File: src/rtl/ball_pkg.sv
// Shared types and constants for the ball collision scheduler and its
// pair-contact checker.
package ball_pkg;

  localparam int POS_W     = 10;
  localparam int BALL_SIZE = 30;

  typedef logic [2:0] ball_idx_t;

  typedef enum logic [2:0] {
    ST_IDLE  = 3'd0,
    ST_CHECK = 3'd1,
    ST_START = 3'd2,
    ST_WAIT  = 3'd3,
    ST_WRITE = 3'd4,
    ST_NEXT  = 3'd5
  } state_t;

  function automatic int pair_count(input int n);
    return (n * (n - 1)) / 2;
  endfunction

endpackage

File: src/rtl/ball_collision_sched_pair_overlap_chk.sv
// pair_overlap_chk: combinational contact test between two balls.
// Contact when the squared centre distance is <= CONTACT_DIST^2 (full 21-bit sum).
module pair_overlap_chk
  import ball_pkg::*;
#(
  parameter int CONTACT_DIST = BALL_SIZE
) (
  input  logic [POS_W-1:0] xa,
  input  logic [POS_W-1:0] ya,
  input  logic [POS_W-1:0] xb,
  input  logic [POS_W-1:0] yb,
  output logic             contact
);

  localparam int D2_W = 2 * POS_W + 1;
  localparam logic [D2_W-1:0] LIMIT = D2_W'(CONTACT_DIST * CONTACT_DIST);

  logic [POS_W-1:0]   dx;
  logic [POS_W-1:0]   dy;
  logic [2*POS_W-1:0] dx2;
  logic [2*POS_W-1:0] dy2;
  logic [D2_W-1:0]    d2;

  always_comb begin
    dx      = (xa >= xb) ? (xa - xb) : (xb - xa);
    dy      = (ya >= yb) ? (ya - yb) : (yb - ya);
    dx2     = {{POS_W{1'b0}}, dx} * {{POS_W{1'b0}}, dx};
    dy2     = {{POS_W{1'b0}}, dy} * {{POS_W{1'b0}}, dy};
    d2      = {1'b0, dx2} + {1'b0, dy2};
    contact = (d2 <= LIMIT);
  end

endmodule

File: src/rtl/ball_collision_sched.sv
// ball_collision_sched: once per frame, snapshots ball positions and walks every
// pair, dispatching contacts to the shared resolver. Macro BALL_COLLISION_HOLDOFF_EN
// adds a per-pair hold-off so still-overlapping pairs are not resolved twice in a row.
module ball_collision_sched #(
  parameter int NUM_BALLS = 4,
  parameter int BALL_SIZE = ball_pkg::BALL_SIZE,
  parameter int TIMEOUT   = 255
) (
  input  logic                                 clk,
  input  logic                                 rst,
  input  logic                                 frame_tick,
  input  logic [ball_pkg::POS_W*NUM_BALLS-1:0] x_pos,
  input  logic [ball_pkg::POS_W*NUM_BALLS-1:0] y_pos,
  output logic                                 res_start,
  output ball_pkg::ball_idx_t                  res_sel_a,
  output ball_pkg::ball_idx_t                  res_sel_b,
  input  logic                                 res_done,
  output logic                                 upd_we,
  output logic                                 busy,
  output logic                                 sweep_done,
  output logic                                 overrun,
  output logic                                 timeout_err,
  output ball_pkg::state_t                     state_dbg
);
  import ball_pkg::*;

  localparam int         IDX_W     = $clog2(NUM_BALLS);
  localparam logic [7:0] WAIT_LAST = 8'(TIMEOUT - 1);

  // Resolver handshake: res_start is a one-cycle request carrying res_sel_a/b, which
  // stay stable until the write-back; res_done is a one-cycle answer honoured only in
  // WAIT, and upd_we follows it by exactly one cycle with the same selects.
  state_t           state;
  logic [POS_W-1:0] snap_x [NUM_BALLS];
  logic [POS_W-1:0] snap_y [NUM_BALLS];
  logic [IDX_W-1:0] pi;
  logic [IDX_W-1:0] pj;
  logic [7:0]       wait_cnt;
  logic             contact;
  logic             held;
  logic             dispatch;
  logic             is_last;

  assign state_dbg = state;
  assign is_last   = (pi == IDX_W'(NUM_BALLS - 2)) && (pj == IDX_W'(NUM_BALLS - 1));
  assign dispatch  = contact && !held;

  pair_overlap_chk #(
    .CONTACT_DIST(BALL_SIZE)
  ) u_chk (
    .xa      (snap_x[pi]),
    .ya      (snap_y[pi]),
    .xb      (snap_x[pj]),
    .yb      (snap_y[pj]),
    .contact (contact)
  );

`ifdef BALL_COLLISION_HOLDOFF_EN
  localparam int NPAIRS = pair_count(NUM_BALLS);
  localparam int PAIR_W = (NPAIRS > 1) ? $clog2(NPAIRS) : 1;

  logic [NPAIRS-1:0] holdoff;
  logic [PAIR_W-1:0] pair_idx;

  assign held = holdoff[pair_idx];

  // pair_idx tracks the linear position of (pi,pj) in the sweep order.
  always_ff @(posedge clk or posedge rst) begin
    if (rst) begin
      holdoff  <= '0;
      pair_idx <= '0;
    end else begin
      if (state == ST_IDLE && frame_tick) begin
        pair_idx <= '0;
      end else if (state == ST_NEXT) begin
        pair_idx <= is_last ? '0 : pair_idx + PAIR_W'(1);
      end
      if (state == ST_CHECK && !contact) begin
        holdoff[pair_idx] <= 1'b0;
      end
      if (state == ST_WRITE) begin
        holdoff[pair_idx] <= 1'b1;
      end
    end
  end
`else
  assign held = 1'b0;
`endif

  always_ff @(posedge clk or posedge rst) begin
    if (rst) begin
      state       <= ST_IDLE;
      pi          <= '0;
      pj          <= IDX_W'(1);
      wait_cnt    <= '0;
      res_start   <= 1'b0;
      res_sel_a   <= '0;
      res_sel_b   <= '0;
      upd_we      <= 1'b0;
      busy        <= 1'b0;
      sweep_done  <= 1'b0;
      overrun     <= 1'b0;
      timeout_err <= 1'b0;
      for (int k = 0; k < NUM_BALLS; k++) begin
        snap_x[k] <= '0;
        snap_y[k] <= '0;
      end
    end else begin
      res_start  <= 1'b0;
      upd_we     <= 1'b0;
      sweep_done <= 1'b0;
      if (frame_tick && state != ST_IDLE) begin
        overrun <= 1'b1;
      end
      case (state)
        ST_IDLE: begin
          if (frame_tick) begin
            for (int k = 0; k < NUM_BALLS; k++) begin
              snap_x[k] <= x_pos[POS_W*k +: POS_W];
              snap_y[k] <= y_pos[POS_W*k +: POS_W];
            end
            pi    <= '0;
            pj    <= IDX_W'(1);
            busy  <= 1'b1;
            state <= ST_CHECK;
          end
        end
        ST_CHECK: begin
          if (dispatch) begin
            res_start <= 1'b1;
            res_sel_a <= ball_idx_t'(pi);
            res_sel_b <= ball_idx_t'(pj);
            state     <= ST_START;
          end else begin
            sweep_done <= is_last;
            state      <= ST_NEXT;
          end
        end
        ST_START: begin
          wait_cnt <= '0;
          state    <= ST_WAIT;
        end
        ST_WAIT: begin
          // A res_done on the final allowed cycle still counts as an answer.
          if (res_done) begin
            upd_we <= 1'b1;
            state  <= ST_WRITE;
          end else if (wait_cnt == WAIT_LAST) begin
            timeout_err <= 1'b1;
            res_sel_a   <= '0;
            res_sel_b   <= '0;
            sweep_done  <= is_last;
            state       <= ST_NEXT;
          end else begin
            wait_cnt <= wait_cnt + 8'd1;
          end
        end
        ST_WRITE: begin
          res_sel_a  <= '0;
          res_sel_b  <= '0;
          sweep_done <= is_last;
          state      <= ST_NEXT;
        end
        ST_NEXT: begin
          if (is_last) begin
            pi    <= '0;
            pj    <= IDX_W'(1);
            busy  <= 1'b0;
            state <= ST_IDLE;
          end else begin
            if (pj == IDX_W'(NUM_BALLS - 1)) begin
              pi <= pi + IDX_W'(1);
              pj <= pi + IDX_W'(2);
            end else begin
              pj <= pj + IDX_W'(1);
            end
            state <= ST_CHECK;
          end
        end
        default: state <= ST_IDLE;
      endcase
    end
  end

endmodule

File: config.mk
export PLATFORM = asap7
export DESIGN_NAME = ball_collision_sched
export DESIGN_NICKNAME = d
export VERILOG_FILES = /design/src/rtl/ball_pkg.sv /design/src/rtl/ball_collision_sched_pair_overlap_chk.sv /design/src/rtl/ball_collision_sched.sv
export SDC_FILE = /design/constraint.sdc
export NUM_CORES = 1
export LEC_CHECK = 0
export BUFFER_PORTS_ARGS = -buffer_cell BUFx2_ASAP7_75t_R
export CORE_ASPECT_RATIO = 0.8
export CORE_MARGIN = 0.75
export CORE_UTILIZATION = 63
export CORNER = TC
export DETAILED_ROUTE_END_ITERATION = 8
export HOLD_SLACK_MARGIN = 6.0
export PLACE_DENSITY = 0.92
export SYNTH_ARGS = -nofsm -noshare
export SYNTH_HDL_FRONTEND = slang
export SYNTH_SLANG_ARGS = --single-unit
File: constraint.sdc
# times in ps, capacitances in fF
create_clock -name clk -period 1734 [get_ports clk]
set_input_delay 346.8 -clock clk [delete_from_list [all_inputs] [get_ports clk]]
set_output_delay 346.8 -clock clk [all_outputs]
set_load 2 [all_outputs]
* Word-level counts from Yosys, hierarchy flattened *
Cells that the tools add are included.

word-level totals
  register bits after elaboration = 107
  bits of input ports = 84
  logic and storage cells = 118

operators by class
  add/sub/neg operators = 9
  $mul = 2
  $lt $le $gt $ge = 5
  equality and inequality tests = 16
  muxes and demuxes = 48
  bitwise gates (word level) = 3
  reductions and logical operators = 15

operators by type and width
  cell                                                               count
  2-to-1 mux 10 bit                                                  10
  binary-select mux 10 bit (select 2 bit)                            4
  multiplier 10 x 10 -> 20 bit                                       2
  subtractor 10 bit                                                  4
  2-to-1 mux 3 bit                                                   8
  adder 20 x 20 -> 21 bit                                            1
  less-or-equal comparator 21 x 10 -> 1 bit (second input constant)  1
  >= comparator 10 bit                                               2
  case mux 3 bit (3 select lines)                                    2
  case mux 3 bit (6 select lines)                                    1
  2-to-1 mux 8 bit                                                   2
  case mux 8 bit (2 select lines)                                    1
  2-to-1 mux 2 bit                                                   6
  inequality test 2 bit (second input constant)                      6
  AND reduction 3 bit                                                4
  2-to-1 mux 1 bit                                                   10
  adder 8 x 1 -> 8 bit (second input constant)                       1
  equality test 8 bit (second input constant)                        1
  case mux 2 bit (2 select lines)                                    2
  equality test 3 x 2 -> 1 bit (second input constant)               2
  equality test 3 bit (second input constant)                        2
  >= comparator 3 bit (second input constant)                        2
  inequality test 3 bit (second input constant)                      2
  NOT 2 -> 3 bit                                                     2
  13 further kinds                                                   20

* Logic depth before layout (Yosys ltp) *
  depth after elaboration = 11
  gate-level depth with buffers = 49
  mapped depth without buffers = 46

* Cells and area by module *
A second synthesis with hierarchy kept.

unflattened totals
  cell total of the unflattened synthesis = 1654
  area, all modules = 195.809 um^2

modules (own cells, without submodules)
  module                times used  cells each  area each (um^2)  seq. area each (um^2)
  pair_overlap_chk      1           981         105.763           0.000
  ball_collision_sched  1           673         90.046            39.803

* Worst setup path after synthesis *
OpenSTA, ideal clock, no wires.

  path kind = reg2reg
  start point = reg pi[0]
  end point = reg res_sel_a[0]
  arrival = 1424.3 ps
  setup slack = 281.9 ps
  cell stages (with the launch flop) = 42
  period minus slack after synthesis = 1452.1 ps
  cell sequence = DFFASRHQNx1 BUFx6f BUFx4f AND2x2 AO211x2 OA211x2 BUFx2 OR4x1 OR4x1 OA21x2 AND3x1 AOI22x1 XNOR2x2 BUFx2 AND2x2 XNOR2x2 XNOR2x2 FAx1 [6 not listed] FAx1 INVx1 FAx1 OR2x2 OAI21x1 OA211x2 AO221x1 OA211x2 AOI211x1 MAJx2 OAI22x1 MAJx2 MAJx2 AND2x2 OA211x2 OA211x2 OA21x2 OAI22x1

on the way
  cells in the longest elaborated chain, start to end = 11
  elaborated cells on any way between the ends = 23
  those cells by class = add/sub: 5; mul: 2; order compare: 3; eq/ne: 1; mux: 10; bitwise: 1; reduce/logical: 1

ends and longest elaborated chain
  what                                                        line                                                                                      source
  from (decl)                                                 ball_collision_sched.sv:36                                                                logic [IDX_W-1:0] pi;
  from (signal assigned)                                      ball_collision_sched.sv:172                                                               pi <= pi + IDX_W'(1);
  NOT 2 -> 3 bit (implied by the code)                        ball_collision_sched.sv:51, ball_collision_sched.sv:52
  binary-select mux 10 bit (select 2 bit) (on tied branches)  ball_collision_sched.sv:51, ball_collision_sched.sv:52
  2-to-1 mux 10 bit (on tied branches) (2 in a row)           ball_collision_sched.sv:51, ball_collision_sched.sv:52
  subtractor 10 bit (tied with other cells)                   ball_collision_sched_pair_overlap_chk.sv:25                                               dx = (xa >= xb) ? (xa - xb) : (xb - xa);
  2-to-1 mux 10 bit (on tied branches)                        ball_collision_sched_pair_overlap_chk.sv:25, ball_collision_sched_pair_overlap_chk.sv:26
  multiplier 10 x 10 -> 20 bit (on tied branches)             ball_collision_sched_pair_overlap_chk.sv:27, ball_collision_sched_pair_overlap_chk.sv:28
  adder 20 x 20 -> 21 bit                                     ball_collision_sched_pair_overlap_chk.sv:29                                               d2 = {1'b0, dx2} + {1'b0, dy2};
  less-or-equal comparator 21 x 10 -> 1 bit                   ball_collision_sched_pair_overlap_chk.sv:30                                               contact = (d2 <= LIMIT);
  inequality test 2 bit (no source line)                      n/a
  AND reduction 4 bit (no source line)                        n/a
  to (signal assigned)                                        ball_collision_sched.sv:131                                                               res_sel_a <= ball_idx_t'(pi);
  to (decl)                                                   ball_collision_sched.sv:15                                                                output ball_pkg::ball_idx_t res_sel_a,

Parallel ways exist; a longest one is shown, timed or not. The select of a mux whose other input is x is not followed.
A chain may end at the register's enable or synchronous reset.

* Final worst setup path *
Same ends and word-level chain as after synthesis.

==> results.txt <==
Status: finished, final reports clean
Clock sink count: 105
N_diodes: 0
Slew @ Worst Pin: 265 ps
Top_reg_cell synth: DFFASRHQNx1
M3 usage: 25.7%
Max cap viols: 0
Max Clk Rate: 629 MHz
Fin. max-slew vios: 0
Avg WL per Cell: 2.05 um
Die X: 21.2 um
Nets: 1891
Grt M4 use: 1.69%
Row cnt: 58
Setup TNS: 0 ps
First-pass GRT wire length: 6190 um
Detailed Routing Iterations Pass 1: 4
Min cycle time layout: 1590 ps
CP Max Fanout: 60
CTS tree: done
Crit start category: register
Final global-route overflow total: 0
Flops & latches, synth: 105
H-tree depth: 3
Number of global-route vias before repair: 13120
Crit share post-route: 91.7%
Post-DP HPWL: 3030 um
Syn avg cell area: 0.125 um2
CTS buffer count: 9
Setup CP Type: register to register
Netlist cell types: 48
Seq/Total Area, Yosys: 20.3%
Fin. Hold Viols: 0
Die area: 367 um2
Final antenna-violating net count: 0
Layout cell share with drive strength beyond 1: 39.3%
CP required: 1781 ps
Initial Util: 63.7%
Type of the worst min-delay path: register to register
Via/cell ratio: 7.75
CP Capture Type: register
Routed wire length: 3750 um
Cell area after synthesis: 196 um2
Post-CTS Setup Bufs: 0
Routing usage on M2: 31.0%
Synth async-reset ratio: 100%
Largest net degree at the start of global routing: 103
Std-Cell Core Area: 309 um2
CTS Buffer Depth: 2
Synthesized netlist cell count: 1567
Area grow syn2layout: 5.77%
Arrival @ worst endpoint: 1637 ps
Clk pin slew, worst setup/hold paths: 32 ps
Worst slew margin: 17.0%
Worst skew pair latency: 70 ps
Clk root buf: BUFx4
Critical path's largest stage delay: 84 ps
Via Count: 14156
Top Ports: 99
Gr busiest metal: M2
Clk_skew: 6.41 ps
Die H: 17.3 um
Yosys warns: 1
Number of port buffers: 96
RSZ-0062 raised after global routing: no
Hold Buf Count CTS: 0
Setup violators final: 0
Slowest-stage cell, CP: FAx1
CTS resizes: 0
Placer Congestion: 0.625
Initial DRC count: 419
GRT Total Usage: 12.4%
DRC: 0
## logic make-up (layout without fill, tap and decap cells)
family / after synthesis / count (layout) / share of synthesized area, %
AND/OR/NAND/NOR: 450 / 450 / 20.7
AO/OA/AOI/OAI: 416 / 416 / 26.9
buffers and inverters: 331 / 370 / 8.95
adder cells (fa/ha/maj): 144 / 144 / 13.4
XOR/XNOR: 119 / 119 / 9.72
flip-flops: 105 / 105 / 20.3
other: 2 / 107 / 0.0445
## worst max-delay path: cells and delay by family, from the launching register on
family	cells	cell delay, ps
compound gates	14	439
simple gates	8	295
buf+inv	4	129
fa+ha+maj	8	406
xor+xnor	5	206
flops	1	69
## final timing paths
check	endpoint	from	depth (start not counted)	slack, ps
max reg2reg	res_sel_a[0]	pi[0]	39	145
max in group asynchronous	pj[0]	rst	3	1259
max	res_sel_a[0]	pi[0]	39	145
min in group asynchronous	wait_cnt[2]	rst	2	292
min	timeout_err	timeout_err	1	54
min reg2reg	timeout_err	timeout_err	1	54
## synthesized netlist by cell type, drive strengths merged (36+ instances only)
cell type	count	area share (%)
AND2	134	6.0
AND3	36	1.6
AO21	90	4.0
AO211	48	5.7
BUF	81	3.4
DFFASRHQN	105	20
FA	101	10
INV	250	5.6
MAJ	43	2.9
NAND2	115	5.2
NOR2	72	3.2
OA21	91	4.7
OA211	72	4.3
XNOR2	88	7.2
## per-layer routing
layer  vias to the layer above  wire length (um)
M4                          81               492
M2                        7761              1310
M1                        5126                 -
M5                           2                55
M6                           2                 0
M3                        1184              1890
M7                           -                 1
## cell usage in the layout (no fill, tap or decap), types with 28 or more instances in the layout
cell / instances
AOI21x1: 35
FAx1: 101
OA211x2: 72
XOR2x2: 31
XNOR2x2: 87
AND2x2: 134
NAND2x1: 112
MAJx2: 43
NOR2x1: 72
AO211x2: 48
TIEHIx1: 105
OR3x1: 32
AO21x1: 90
INVx1: 246
DFFASRHQNx1: 105
BUFx2: 96
OA21x2: 91
AND3x1: 36
OR2x2: 28
## per-stage QoR
stage               area (um2)  setup WS (ps)  hold slack [ps]  instances  utilization, %
floorplan                  201            282             53.8       1672               -
global placement           206            189             56.1       1811            66.6
detailed placement         206            166             56.2       1811            66.6
CTS                        208            162             54.9       1827            67.3
global route               208           97.9             57.1       1827            67.3
finish                     208            145             54.5       1827            67.3
## flip-flops by register name, indices dropped and copies added (netlist names)
name	cells
res_start	1
upd_we	1
res_sel_a	2
sweep_done	1
pi	2
overrun	1
timeout_err	1
busy	1
state_dbg	3
snap_y	40
snap_x	40
wait_cnt	8
pj	2
res_sel_b	2
## cell type report
type / count / area [um2]
Clock buffer: 10 / 1.09
Multi-Input combinational cell: 1129 / 139
Timing Repair Buffer: 104 / 7.81
Fill cell: 1388 / 101
Sequential cell: 105 / 39.8
Inverter: 250 / 11.0
Tap cell: 116 / 3.38
Clock inverter: 6 / 1.02
Tie cell: 107 / 4.68
Power is left out: the tool's default activity adds up to more than one toggle a clock period on the data nets, which glitch-free logic cannot reach.
